This run uses the IHP SG13G2 PDK with a modified .lib file. The gates' delay, capacitance and power values were changed, so the results differ from those of the original IHP SG13G2. The other PDK files (.lef, .gds, wire RC) are unchanged.

**config.mk**
```make
export PLATFORM = ihp-sg13g2
export DESIGN_NAME = pulse_expand_flat
export DESIGN_NICKNAME = d
export VERILOG_FILES = /design/src/rtl/pulse_expand_if.sv /design/src/rtl/pulse_expand.sv /design/src/flat_wrapper.sv
export SDC_FILE = /design/constraint.sdc
export NUM_CORES = 1
export LEC_CHECK = 0
export ABC_AREA = 1
export BUFFER_PORTS_ARGS = -buffer_cell sg13g2_buf_2
export CAP_MARGIN = 20
export CELL_PAD_IN_SITES_DETAIL_PLACEMENT = 1
export CELL_PAD_IN_SITES_GLOBAL_PLACEMENT = 2
export CORE_MARGIN = 22
export CORE_UTILIZATION = 36
export CTS_BUF_LIST = sg13g2_buf_16
export CTS_CLUSTER_DIAMETER = 150
export DETAILED_ROUTE_END_ITERATION = 7
export LIB_FILES = /design/modified/sg13g2_stdcell_typ_1p20V_25C.lib
export PLACE_DENSITY = 0.86
export SYNTH_ARGS = -nofsm -noshare
export SYNTH_HDL_FRONTEND = slang
export SYNTH_SLANG_ARGS = --single-unit
```
**constraint.sdc**
```tcl
create_clock -name clk -period 0.8 [get_ports clk]
set_input_delay 0.16 -clock clk [delete_from_list [all_inputs] [get_ports clk]]
set_output_delay 0.16 -clock clk [all_outputs]
set_load 0.01 [all_outputs]
```
**src/rtl/pulse_expand_if.sv**
```systemverilog
// Single-wire width-coded link: the pulse source drives in, pulse_expand returns
// the expanded pulse plus status.
interface pulse_expand_if;
    logic       in;
    logic       out;
    logic       busy;
    logic [2:0] width;
    logic       width_vld;
    logic       err;

    modport master (output in, input  out, busy, width, width_vld, err);
    modport slave  (input  in, output out, busy, width, width_vld, err);
endinterface

```
**src/rtl/pulse_expand.sv**
```systemverilog
// Pulse-width decoder: measures each high pulse on in and replays it MULT times wider.
// Optional PULSE_EXP_ERR_EN enables the sticky err flag (rejects and overlaps).
module pulse_expand #(
    parameter int MULT  = 4,
    parameter int MAX_W = 6
) (
    input  logic          clk,
    input  logic          rst,
    pulse_expand_if.slave bus
);
    typedef enum logic [1:0] {IDLE, MEAS, EMIT, DRAIN} state_t;

    localparam logic [5:0] MULT6  = 6'(MULT);
    localparam logic [2:0] MAX_W3 = 3'(MAX_W);

    state_t     state, state_nxt;
    logic [2:0] wcnt, wcnt_nxt;
    logic [5:0] ecnt, ecnt_nxt;
    logic       out_q, out_nxt;
    logic       vld_q, vld_nxt;
    logic [2:0] width_q, width_nxt;
    logic       fit;

    assign fit = (wcnt <= MAX_W3);

    always_ff @(posedge clk) begin
        if (rst) begin
            state   <= IDLE;
            wcnt    <= 3'd0;
            ecnt    <= 6'd0;
            out_q   <= 1'b0;
            vld_q   <= 1'b0;
            width_q <= 3'd0;
        end else begin
            state   <= state_nxt;
            wcnt    <= wcnt_nxt;
            ecnt    <= ecnt_nxt;
            out_q   <= out_nxt;
            vld_q   <= vld_nxt;
            width_q <= width_nxt;
        end
    end

    always_comb begin
        state_nxt = state;
        wcnt_nxt  = wcnt;
        ecnt_nxt  = ecnt;
        case (state)
            IDLE: begin
                if (bus.in) begin
                    state_nxt = MEAS;
                    wcnt_nxt  = 3'd1;
                end
            end
            MEAS: begin
                if (bus.in) begin
                    if (wcnt != 3'd7) wcnt_nxt = wcnt + 3'd1;
                end else if (fit) begin
                    state_nxt = EMIT;
                    ecnt_nxt  = MULT6 * {3'd0, wcnt} - 6'd1;
                end else begin
                    state_nxt = IDLE;
                end
            end
            EMIT: begin
                // in is ignored here; a pulse still high at the end is drained unmeasured
                if (ecnt != 6'd0) ecnt_nxt = ecnt - 6'd1;
                else              state_nxt = bus.in ? DRAIN : IDLE;
            end
            DRAIN: begin
                if (!bus.in) state_nxt = IDLE;
            end
            default: state_nxt = IDLE;
        endcase
    end

    always_comb begin
        out_nxt   = (state_nxt == EMIT);
        vld_nxt   = (state == MEAS) && !bus.in && fit;
        width_nxt = vld_nxt ? wcnt : width_q;
    end

    assign bus.out       = out_q;
    assign bus.busy      = (state != IDLE);
    assign bus.width     = width_q;
    assign bus.width_vld = vld_q;

`ifdef PULSE_EXP_ERR_EN
    logic in_q, err_q;

    // rise of in while emitting, or a pulse too wide to accept
    always_ff @(posedge clk) begin
        if (rst) begin
            in_q  <= 1'b0;
            err_q <= 1'b0;
        end else begin
            in_q <= bus.in;
            if ((state == EMIT && bus.in && !in_q) ||
                (state == MEAS && !bus.in && !fit))
                err_q <= 1'b1;
        end
    end

    assign bus.err = err_q;
`else
    assign bus.err = 1'b0;
`endif
endmodule

```
**src/flat_wrapper.sv**
```systemverilog
// flat-port wrapper written by rule: the top's interface ports become plain ports
module pulse_expand_flat 
#(
    parameter int MULT  = 4,
    parameter int MAX_W = 6
)
  (clk, rst, bus_in, bus_out, bus_busy, bus_width, bus_width_vld, bus_err);
  pulse_expand_if bus_i ();
  input  logic clk;
  input  logic rst;
  input wire logic [$bits(bus_i.in)-1:0] bus_in;
  output wire logic [$bits(bus_i.out)-1:0] bus_out;
  output wire logic [$bits(bus_i.busy)-1:0] bus_busy;
  output wire logic [$bits(bus_i.width)-1:0] bus_width;
  output wire logic [$bits(bus_i.width_vld)-1:0] bus_width_vld;
  output wire logic [$bits(bus_i.err)-1:0] bus_err;
  assign bus_i.in = bus_in;
  assign bus_out = bus_i.out;
  assign bus_busy = bus_i.busy;
  assign bus_width = bus_i.width;
  assign bus_width_vld = bus_i.width_vld;
  assign bus_err = bus_i.err;
  pulse_expand #(.MULT(MULT), .MAX_W(MAX_W)) u_core (.clk(clk), .rst(rst), .bus(bus_i));
endmodule
```
**ihp-sg13g2_excerpts/config.mk**
```make
# Excerpt of ihp-sg13g2/config.mk
# The design's config.mk overrides what is set with ?=.
export DONT_USE_CELLS += \
sg13g2_lgcp_1 \
sg13g2_sighold \
sg13g2_slgcp_1 \
sg13g2_dfrbp_2
export IO_PLACER_V ?= Metal2
export IO_PLACER_H ?= Metal3
export MIN_ROUTING_LAYER    ?= Metal2
export MAX_ROUTING_LAYER    ?= Metal5
```
**ihp-sg13g2_excerpts/tech.lef**
```lef
# Excerpt of ihp-sg13g2/lef/sg13g2_tech.lef
LAYER Metal2
  TYPE ROUTING ;
  DIRECTION VERTICAL ;
  PITCH 0.48 ;
  WIDTH 0.20 ;
END Metal2
LAYER Metal3
  TYPE ROUTING ;
  DIRECTION HORIZONTAL ;
  PITCH 0.42 ;
  WIDTH 0.20 ;
END Metal3
LAYER Metal4
  TYPE ROUTING ;
  DIRECTION VERTICAL ;
  PITCH 0.48 ;
  WIDTH 0.20 ;
END Metal4
LAYER Metal5
  TYPE ROUTING ;
  DIRECTION HORIZONTAL ;
  PITCH 0.42 ;
  WIDTH 0.20 ;
END Metal5
# Excerpt of ihp-sg13g2/lef/sg13g2_stdcell.lef
SITE CoreSite
  CLASS CORE ;
  SIZE 0.48 BY 3.78 ;
END CoreSite
```
**ihp-sg13g2_excerpts/setRC.tcl**
```tcl
# Excerpt of ihp-sg13g2/setRC.tcl
# kohm/um and pF/um, for estimates until the routed wires are extracted.
set_layer_rc -layer Metal2 -resistance 2.53519E-03 -capacitance 1.69121E-04
set_layer_rc -layer Metal3 -resistance 1.54329E-03 -capacitance 1.82832E-04
set_layer_rc -layer Metal4 -resistance 6.31424E-04 -capacitance 1.66454E-04
set_layer_rc -layer Metal5 -resistance 6.84051E-04 -capacitance 8.57431E-05
set_wire_rc -signal -resistance 2.07259E-03 -capacitance 1.73072E-04
set_wire_rc -clock -resistance 2.48603E-03 -capacitance 1.44812E-04
```
**ihp-sg13g2_excerpts/modified/cells.lib**
```liberty
/* Modified .lib (not the original IHP SG13G2 values) */
/* An excerpt, not the whole library; the values are the modified ones that the flow read. Cells:
   for some kinds of gate, the type with the most instances after synthesis. Some cells of the worst
   setup path after synthesis are included. Delay tables are given for some arcs of that path, cut
   to the rows and columns near its slews and loads. The other tables are samples, cut to their
   first index points. Other cells, attributes and tables are omitted. */
/* /design/modified/sg13g2_stdcell_typ_1p20V_25C.lib (modified) */
library (sg13g2_stdcell_typ_1p20V_25C) {
  delay_model : table_lookup;
  capacitive_load_unit (1,pf);
  leakage_power_unit : "1pW";
  time_unit : "1ns";
  voltage_unit : "1V";
  input_threshold_pct_fall : 50;
  input_threshold_pct_rise : 50;
  nom_voltage : 1.2;
  output_threshold_pct_fall : 50;
  output_threshold_pct_rise : 50;
  slew_lower_threshold_pct_fall : 20;
  slew_lower_threshold_pct_rise : 20;
  slew_upper_threshold_pct_fall : 80;
  slew_upper_threshold_pct_rise : 80;
  power_lut_template (POWER_7x7ds1) {
    variable_1 : input_transition_time;
    variable_2 : total_output_net_capacitance;
  }
  lu_table_template (TIMING_DELAY_7x7ds1) {
    variable_1 : input_net_transition;
    variable_2 : total_output_net_capacitance;
  }
  power_lut_template (passive_POWER_7x1ds1) {
    variable_1 : input_transition_time;
  }
  cell (sg13g2_a21o_1) {
    area : 12.7008;
    cell_leakage_power : 208.951;
    pin (X) {
      direction : "output";
      function : "((A1*A2)+B1)";
      timing () {
        related_pin : "A1";
        timing_sense : positive_unate;
        timing_type : combinational;
        cell_rise (TIMING_DELAY_7x7ds1) {
          index_1 ("0.0186, 0.0966");
          index_2 ("0.001, 0.0234");
          values ( \
            "0.0565381, 0.106022", \
            "0.0816501, 0.131221" \
          );
        }
      }
    }
    pin (A1) {
      direction : "input";
      capacitance : 0.00266323;
      rise_capacitance : 0.00265578;
      fall_capacitance : 0.00267069;
    }
    pin (A2) {
      direction : "input";
      capacitance : 0.00275119;
      rise_capacitance : 0.00279436;
      fall_capacitance : 0.00270801;
    }
    pin (B1) {
      direction : "input";
      capacitance : 0.002579;
      rise_capacitance : 0.00264204;
      fall_capacitance : 0.00251596;
    }
  }
  cell (sg13g2_and3_1) {
    area : 12.7008;
    cell_leakage_power : 175.994;
    pin (X) {
      direction : "output";
      function : "(A*B*C)";
      timing () {
        related_pin : "A";
        timing_sense : positive_unate;
        timing_type : combinational;
        cell_rise (TIMING_DELAY_7x7ds1) {
          index_1 ("0.0186, 0.0966, 0.174");
          index_2 ("0.001, 0.0234, 0.039");
          values ( \
            "0.0521422, 0.0959946, 0.121493", \
            "0.070586, 0.114734, 0.1404", \
            "0.0840124, 0.129051, 0.154729" \
          );
        }
      }
    }
    pin (A) {
      direction : "input";
      capacitance : 0.00276393;
      rise_capacitance : 0.00275617;
      fall_capacitance : 0.00277168;
    }
    pin (B) {
      direction : "input";
      capacitance : 0.00274071;
      rise_capacitance : 0.00278662;
      fall_capacitance : 0.0026948;
    }
    pin (C) {
      direction : "input";
      capacitance : 0.0027495;
      rise_capacitance : 0.0028085;
      fall_capacitance : 0.0026905;
    }
  }
  cell (sg13g2_buf_8) {
    area : 23.5872;
    cell_leakage_power : 879.716;
    pin (X) {
      direction : "output";
      function : "A";
      timing () {
        related_pin : "A";
        timing_sense : positive_unate;
        timing_type : combinational;
        cell_rise (TIMING_DELAY_7x7ds1) {
          index_1 ("0.0186, 0.0966, 0.174");
          index_2 ("0.001, 0.1872");
          values ( \
            "0.0480485, 0.110691", \
            "0.0805635, 0.144218", \
            "0.101717, 0.16706" \
          );
        }
      }
    }
    pin (A) {
      direction : "input";
      capacitance : 0.00976499;
      rise_capacitance : 0.00992809;
      fall_capacitance : 0.0096019;
    }
  }
  cell (sg13g2_dfrbpq_1) {
    area : 48.9888;
    cell_leakage_power : 842.351;
    pin (Q) {
      direction : "output";
      function : "IQ";
      timing () {
        related_pin : "CLK";
        timing_sense : non_unate;
        timing_type : rising_edge;
        cell_rise (TIMING_DELAY_7x7ds1) {
          index_1 ("0.0186, 0.0966");
          index_2 ("0.001, 0.0234");
          values ( \
            "0.0859716, 0.121856", \
            "0.106636, 0.142836" \
          );
        }
      }
    }
    pin (CLK) {
      direction : "input";
      capacitance : 0.0025758;
      rise_capacitance : 0.0027615;
      fall_capacitance : 0.00235916;
      internal_power () {
        rise_power (passive_POWER_7x1ds1) {
          index_1 ("0.0186, 0.0966");
          values ( \
            "0.00762229, 0.00735574" \
          );
        }
      }
    }
    pin (D) {
      direction : "input";
      capacitance : 0.00132025;
      rise_capacitance : 0.00131086;
      fall_capacitance : 0.00132964;
    }
    pin (RESET_B) {
      direction : "input";
      capacitance : 0.00473059;
      rise_capacitance : 0.00473983;
      fall_capacitance : 0.00472289;
    }
    ff (IQ,IQN) {
      clear : "RESET_B'";
      clocked_on : "CLK";
      next_state : "D";
    }
  }
  cell (sg13g2_inv_1) {
    area : 5.4432;
    cell_leakage_power : 85.6844;
    pin (Y) {
      direction : "output";
      function : "!(A)";
      timing () {
        related_pin : "A";
        timing_sense : negative_unate;
        timing_type : combinational;
        cell_fall (TIMING_DELAY_7x7ds1) {
          index_1 ("0.0186, 0.0966");
          index_2 ("0.001, 0.0234");
          values ( \
            "0.0107373, 0.03896", \
            "0.0214295, 0.063639" \
          );
        }
      }
      internal_power () {
        related_pin : "A";
        rise_power (POWER_7x7ds1) {
          index_1 ("0.0186, 0.0966, 0.174");
          index_2 ("0.001, 0.0234, 0.039");
          values ( \
            "0.00159429, 0.00205016, 0.00204389", \
            "0.00159382, 0.00179639, 0.00187689", \
            "0.00178647, 0.00173791, 0.00178653" \
          );
        }
      }
    }
    pin (A) {
      direction : "input";
      capacitance : 0.00252336;
      rise_capacitance : 0.0025689;
      fall_capacitance : 0.00247782;
    }
  }
  cell (sg13g2_nand2_1) {
    area : 7.2576;
    cell_leakage_power : 103.182;
    pin (Y) {
      direction : "output";
      function : "!(A*B)";
      internal_power () {
        related_pin : "B";
        rise_power (POWER_7x7ds1) {
          index_1 ("0.0186, 0.0966, 0.174");
          index_2 ("0.001, 0.0234");
          values ( \
            "0.00136189, 0.00146489", \
            "0.00125538, 0.00136985", \
            "0.0013366, 0.0013268" \
          );
        }
      }
    }
    pin (A) {
      direction : "input";
      capacitance : 0.00343426;
      rise_capacitance : 0.00348389;
      fall_capacitance : 0.00338462;
    }
    pin (B) {
      direction : "input";
      capacitance : 0.00354396;
      rise_capacitance : 0.00368428;
      fall_capacitance : 0.00340364;
    }
  }
  cell (sg13g2_nand2_2) {
    area : 10.8864;
    pin (Y) {
      direction : "output";
      function : "!(A*B)";
      timing () {
        related_pin : "A";
        timing_sense : negative_unate;
        timing_type : combinational;
        cell_fall (TIMING_DELAY_7x7ds1) {
          index_1 ("0.0186, 0.0966");
          index_2 ("0.001, 0.0468");
          values ( \
            "0.015545, 0.0719527", \
            "0.027252, 0.0951356" \
          );
        }
      }
    }
    pin (A) {
      direction : "input";
      capacitance : 0.00665403;
      rise_capacitance : 0.00676422;
      fall_capacitance : 0.00654385;
    }
    pin (B) {
      direction : "input";
      capacitance : 0.00679862;
      rise_capacitance : 0.00708325;
      fall_capacitance : 0.006514;
    }
  }
  cell (sg13g2_nor2_2) {
    area : 10.8864;
    cell_leakage_power : 278.646;
    pin (Y) {
      direction : "output";
      function : "!(A+B)";
    }
    pin (A) {
      direction : "input";
      capacitance : 0.00545512;
      rise_capacitance : 0.00541214;
      fall_capacitance : 0.0054981;
    }
    pin (B) {
      direction : "input";
      capacitance : 0.00526806;
      rise_capacitance : 0.00540605;
      fall_capacitance : 0.00513006;
    }
  }
  cell (sg13g2_nor3_1) {
    area : 9.072;
    pin (Y) {
      direction : "output";
      function : "!(A+B+C)";
      timing () {
        related_pin : "A";
        timing_sense : negative_unate;
        timing_type : combinational;
        cell_rise (TIMING_DELAY_7x7ds1) {
          index_1 ("0.0186, 0.0966, 0.174");
          index_2 ("0.001, 0.0234");
          values ( \
            "0.0522013, 0.187409", \
            "0.0695912, 0.206029", \
            "0.0801523, 0.220784" \
          );
        }
      }
    }
    pin (A) {
      direction : "input";
      capacitance : 0.00283032;
      rise_capacitance : 0.00279192;
      fall_capacitance : 0.00286871;
    }
    pin (B) {
      direction : "input";
      capacitance : 0.00284092;
      rise_capacitance : 0.00283189;
      fall_capacitance : 0.00284997;
    }
    pin (C) {
      direction : "input";
      capacitance : 0.00272483;
      rise_capacitance : 0.00279761;
      fall_capacitance : 0.00265206;
    }
  }
  cell (sg13g2_o21ai_1) {
    area : 9.072;
    cell_leakage_power : 255.813;
    pin (Y) {
      direction : "output";
      function : "!((A1+A2)*B1)";
      timing () {
        related_pin : "A2";
        timing_sense : negative_unate;
        timing_type : combinational;
        cell_rise (TIMING_DELAY_7x7ds1) {
          index_1 ("0.0186, 0.0966");
          index_2 ("0.001, 0.0234");
          values ( \
            "0.0485416, 0.179582", \
            "0.0729548, 0.209153" \
          );
        }
      }
    }
    pin (A1) {
      direction : "input";
      capacitance : 0.00289953;
      rise_capacitance : 0.00297919;
      fall_capacitance : 0.00281987;
    }
    pin (A2) {
      direction : "input";
      capacitance : 0.00287292;
      rise_capacitance : 0.00303368;
      fall_capacitance : 0.00271215;
    }
    pin (B1) {
      direction : "input";
      capacitance : 0.00276028;
      rise_capacitance : 0.00283767;
      fall_capacitance : 0.00268289;
    }
  }
  cell (sg13g2_tiehi) {
    area : 7.2576;
    cell_leakage_power : 89.4218;
    pin (L_HI) {
      direction : "output";
      function : "1";
    }
  }
  cell (sg13g2_xnor2_1) {
    area : 14.5152;
    cell_leakage_power : 266.831;
    pin (Y) {
      direction : "output";
      function : "!(A^B)";
      timing () {
        related_pin : "A";
        timing_sense : non_unate;
        timing_type : combinational;
        cell_rise (TIMING_DELAY_7x7ds1) {
          index_1 ("0.0186, 0.0966, 0.174");
          index_2 ("0.001, 0.0234");
          values ( \
            "0.042429, 0.145404", \
            "0.0639115, 0.170495", \
            "0.0772568, 0.192166" \
          );
        }
      }
    }
    pin (A) {
      direction : "input";
      capacitance : 0.00640884;
      rise_capacitance : 0.00644668;
      fall_capacitance : 0.006371;
    }
    pin (B) {
      direction : "input";
      capacitance : 0.00580067;
      rise_capacitance : 0.00582496;
      fall_capacitance : 0.00577639;
    }
  }
}
```
Results with the modified .lib:
Word level (Yosys, flattened, before mapping)
Cells that the tools add are included.

word-level totals
  register bits after elaboration = 16
  output and inout bits = 7
  word-level logic and storage cells = 46
  input bits = 3

operators by class
  order comparisons = 1
  reduce and logical (&&, ||, !) cells = 10
  eq/ne operators = 11
  multiplexer cells = 15
  add/subtract/negate cells = 3

operator list
  cell                                                                 count
  6-bit 2-to-1 mux                                                     3
  2-bit 2-to-1 mux                                                     6
  6-bit case mux with 2 select lines                                   1
  3-bit 2-to-1 mux                                                     3
  2-bit case mux with 4 select lines                                   1
  4-bit AND reduction                                                  2
  2-bit == test (second input constant)                                3
  2-bit by 1-bit != test with 1-bit output (second input constant)     3
  2-bit != test (second input constant)                                3
  3-bit case mux with 2 select lines                                   1
  2-bit nonzero test                                                   3
  6-bit nonzero test                                                   1
  5-bit by 1-bit subtractor with 6-bit output (second input constant)  1
  6-bit by 1-bit subtractor with 6-bit output (second input constant)  1
  3-bit by 1-bit adder with 3-bit output (second input constant)       1
  3-bit less-or-equal comparator (second input constant)               1
  3-bit != test (second input constant)                                1
  2-bit by 1-bit == test with 1-bit output (second input constant)     1
  1-bit logical AND                                                    2
  2-bit zero test                                                      1
  1-bit zero test                                                      1

Depth between registers and ports, before layout
  depth in word-level cells = 5
  gate-level depth with buffers = 10
  mapped depth without buffers = 10

Worst setup path before layout
OpenSTA, ideal clock, no wires.

  path kind = input port to flip-flop
  start point = in bus_in
  end point = reg u_core.width_q[0], in the netlist u_core.bus.width[0]
  data required time = 0.737 ns
  path slack = 0.290 ns
  path buffers = 0
  stages on the path = 6
  library setup time = 0.063 ns
  arrival time = 0.448 ns
  path through = nor3_1 -> nand2_2 -> o21ai_1 -> inv_1 -> o21ai_1 -> inv_1

between the ends
  longest elaborated chain between the ends = 3

ends and longest elaborated chain
  item                             RTL line            text
  start: declaration               flat_wrapper.sv:11  input wire logic [$bits(bus_i.in)-1:0] bus_in;
  1-bit zero test                  --
  1-bit logical AND (2 in series)  pulse_expand.sv:79  vld_nxt = (state == MEAS) && !bus.in && fit;
  end signal: assignment           pulse_expand.sv:40  width_q <= width_nxt;
  end: declaration                 pulse_expand.sv:21  logic [2:0] width_q, width_nxt;

Every way passes these cells.
A chain may end at the register's enable or synchronous reset.

Final worst setup path
  start point = reg u_core.ecnt[0]
  end point = reg u_core.ecnt[1]

between the ends
  longest elaborated chain between the ends = 3
  elaborated cells between the ends (all ways) = 6
  those cells by class = add/sub (1); eq/ne (1); mux (2); reduce/logical (2)

ends and longest elaborated chain
  item                                                                                      RTL line            text
  start: declaration                                                                        pulse_expand.sv:18  logic [5:0] ecnt, ecnt_nxt;
  start signal: assignment                                                                  pulse_expand.sv:37  ecnt <= ecnt_nxt;
  6-bit by 1-bit subtractor with 6-bit output / 6-bit nonzero test (equally long branches)  pulse_expand.sv:67  if (ecnt != 6'd0) ecnt_nxt = ecnt - 6'd1;
  6-bit 2-to-1 mux / 2-bit by 1-bit != test with 1-bit output (equally long branches)       --
  6-bit case mux with 2 select lines / 4-bit AND reduction (equally long branches)          --

Several ways; a longest one is shown, not always the timed one. The select of a mux whose other input is x is not followed.

Cells and area after synthesis, for the excerpt's cell types
cells by type
  library cell                  count  area (um^2)
  nand2_1                       33     239.5
  inv_1                         30     163.3
  dfrbpq_1                      16     783.8
  o21ai_1                       8      72.6
  nand2_2                       4      43.5
  nor2_2                        4      43.5
  a21o_1                        2      25.4
  buf_8                         1      23.6
  xnor2_1                       1      14.5
  and3_1                        1      12.7
  nor3_1                        1      9.1
  tiehi                         1      7.3
  types not in the excerpt (9)  29     257.6
  all cells                     131    1696.5

Cell delays on the worst setup path before layout
OpenSTA, ideal clock, no wires.

start of the path
  path kind = input port to flip-flop
  arrival at the input port = 0.1600 ns

arcs
  library cell  arc      edges         input transition (ns)  fanout  load (pF)  arc delay (ns)  output arrival (ns)
  nor3_1        A to Y   fall to rise  0.0000                 1       0.0068     0.0828          0.2428
  nand2_2       A to Y   rise to fall  0.0837                 10      0.0341     0.0730          0.3158
  o21ai_1       A2 to Y  fall to rise  0.0655                 1       0.0026     0.0726          0.3884
  inv_1         A to Y   rise to fall  0.0573                 1       0.0027     0.0187          0.4071
  o21ai_1       B1 to Y  fall to rise  0.0122                 1       0.0026     0.0245          0.4317
  inv_1         A to Y   rise to fall  0.0526                 1       0.0013     0.0159          0.4476

at the end point
  arrival time = 0.4476 ns
  data required time = 0.7373 ns
  path slack = 0.2897 ns

Results with the modified .lib:
==> run metrics <==
worst clock skew=1.83 ps; worst slew pin tran=143 ps; most common cell after layout, fill and taps aside=nand2_1; setup_tns=0 ps; fin. max-slew vios=0; Worst Path Arrival=660 ps; number of global-route vias before repair=864; area leader, netlist=dfrbpq_1; mapped cell area=0.00170 mm2; IO Port Bufs=8; HP Start=rst; DRC Markers=0; Final GP Congestion=0.473; reg2reg path depth=10; Core ar.=0.00438 mm2; P_leak=209 nW; Worst R2R Start=u_core.ecnt[0]$_SDFFE_PP0P_; CP peak stage delay=110 ps; number of setup buffers added after CTS=0; Ports=10; XOR/XNOR Fraction of Synth Area=0.856%; crit share post-route=76.4%; GR Metal3 Demand/Resource=5.59%; Final HPWL DP=2.48 mm; number of clock sinks=16; antenna violations before repair=0; row cnt=17; Fin. Hold Viols=0; critical path peak fanout=7; clock root buffer master=buf_16; r2r endpoint=u_core.ecnt[1]$_SDFFE_PP0P_; peak supply drop=0.00863 V; Die ar.=0.0127 mm2; CTS Buf Count=5; routed wire length=3.08 mm; most used routing layer=Metal2; RSZ-0062 raised after global routing=false; GRT Metal2 Usage=10.3%; post-synthesis compound-gate area fraction=6.31%; Die Wd=113 um; Via Count=805; status=finished clean; Antenna Cells=0; simple-gate share of the synthesized area=33.9%; most frequent cells in the layout=nand2_1, inv_1, nand3_1; final setup vio count=0; DR WL/cell=19.2 um; total grt overflow=0; largest family of logic cells by synthesized area=simple AND/OR/NAND/NOR gates; pin count of the biggest net entering global routing=9; Die H=113 um; maxcap violations=0; flop and latch count out of synthesis=16; crit path cell chain=nor2_2, nand3_1, inv_1, nand3_1, nand2_2, nand2_2, nand2_2, nand2_1, nand2_1, inv_1; pins over their fanout limit=0; CP delay by family, top=simple AND/OR/NAND/NOR gates; Mapped Cells=131; CP bufs+invs=2; Synth top area share=46.2%; cell mode on critical path=nand2_2; Final Power=2.50 mW; num tapcells=0; vias per std cell=5.03; Min-Delay Path Class=in2reg; hold depth=4; CP Launch Type=register; CP endpoint kind=register; post-layout minimum cycle time=611 ps; mux contribution to synthesized area=0%; clk slew on worst S/H paths=20 ps; leading post-synthesis cells by cell area=dfrbpq_1, nand2_1, inv_1, nand3_1, o21ai_1; Metal4 GRT Util=0%; Cell variety after synth=21; overall routing resource usage=3.81%; # hold bufs at CTS=0; TritonCTS clock tree=done; initial core utilization=38.7%; Crit path required time=850 ps; global-route wire length before repair=5.01 mm; Pre-Repair DR Iteration Count=4; PostCTS Resize Cnt=0; remaining antenna violation count=0; nets=165; H-tree depth=2; Hold Path Sink=u_core.ecnt[1]$_SDFFE_PP0P_; layout overhead on the synthesized area=23.5%; sequential cell area fraction in the yosys report=46.2%; Slew headroom=94.3%; fmax=1.64 GHz; slowest CP cell=dfrbpq_1; Clock Latency Late Sink=110 ps; PwrDens=1190 mW/mm2; CP Class=reg2reg; First DRT Iteration DRCs=73; FF-to-FF setup slack=190 ps; Util after Layout=47.8%; Yosys warnings=1; Post-Syn Area per Cell=13.0 um2; share of cells above drive strength 1=13.8%; Max Buffers Root-to-Sink=2
-- final cells by class --
cell class | instances | area (um2)
Tie cell | 17 | 123
Clock buffer | 5 | 227
Timing Repair Buffer | 11 | 94.3
Fill cell | 322 | 2280
Multi-Input combinational cell | 80 | 697
Inverter | 31 | 171
Sequential cell | 16 | 784
-- kinds of logic (layout without fill, tap and decap cells) --
logic type                Yosys count  count (layout)
AOI/OAI and AO/OA                  11              11
xor gates and xnor gates            1               1
other                               2              17
buffers and inverters              33              47
and+or+nand+nor                    68              68
DFF                                16              16
-- state kept, by name, indices dropped and copies added (netlist names) --
name                  count
u_core.bus.out            1
u_core.bus.width          3
u_core.bus.width_vld      1
u_core.ecnt               6
u_core.state              2
u_core.wcnt               3
-- worst min-delay path, delay by kind of cell --
kind / cells / cell delay, ps
AOI/OAI and AO/OA: 1 / 20
buffers and inverters: 2 / 60
and+or+nand+nor: 1 / 20
-- report_power, final --
part	switching [mW]	internal, mW
sequential	0.0260	0.800
clock	0.293	1.13
combinational	0.172	0.0841
total	0.491	2.01
-- synthesized netlist by cell type, drive strengths merged --
cell / instances
a21o: 2
a21oi: 1
and3: 1
buf: 2
dfrbpq: 16
inv: 31
nand2: 37
nand2b: 3
nand3: 17
nand3b: 1
nand4: 1
nor2: 7
nor3: 1
o21ai: 8
tiehi: 1
tielo: 1
xnor2: 1
-- per-stage QoR --
stage                     hold WS [ps]  worst slack [ps]  area (um2)  instances
final                              166               189        2100        160
after global routing               168               111        2100        160
after CTS                          158               182        2100        160
after detailed placement           182               139        1870        155
after global placement             167               155        1870        155
after floorplan                    152               290        1810        146
-- per-layer routing --
layer   share of wire, %  wire (um)
Metal3                39       1200
Metal2                60       1840
Metal5                 0          0
Metal4               1.1         34
-- how the worst max path moves through the flow --
stage          slack (ps)                        start                                to  cells past startpoint
6_report              190  u_core.ecnt[0]$_SDFFE_PP0P_       u_core.ecnt[1]$_SDFFE_PP0P_                     10
2_1_floorplan         290                       bus_in  u_core.bus.width[0]$_SDFFE_PP0P_                      6
3_5_place_dp          140                       bus_in       u_core.ecnt[5]$_SDFFE_PP0P_                      7
3_3_place_gp          150                       bus_in       u_core.ecnt[5]$_SDFFE_PP0P_                      7
5_1_grt               110  u_core.ecnt[0]$_SDFFE_PP0P_       u_core.ecnt[4]$_SDFFE_PP0P_                     10
4_1_cts               180  u_core.ecnt[0]$_SDFFE_PP0P_       u_core.ecnt[1]$_SDFFE_PP0P_                     10
No activity file was read; power rests on OpenSTA's default activity.
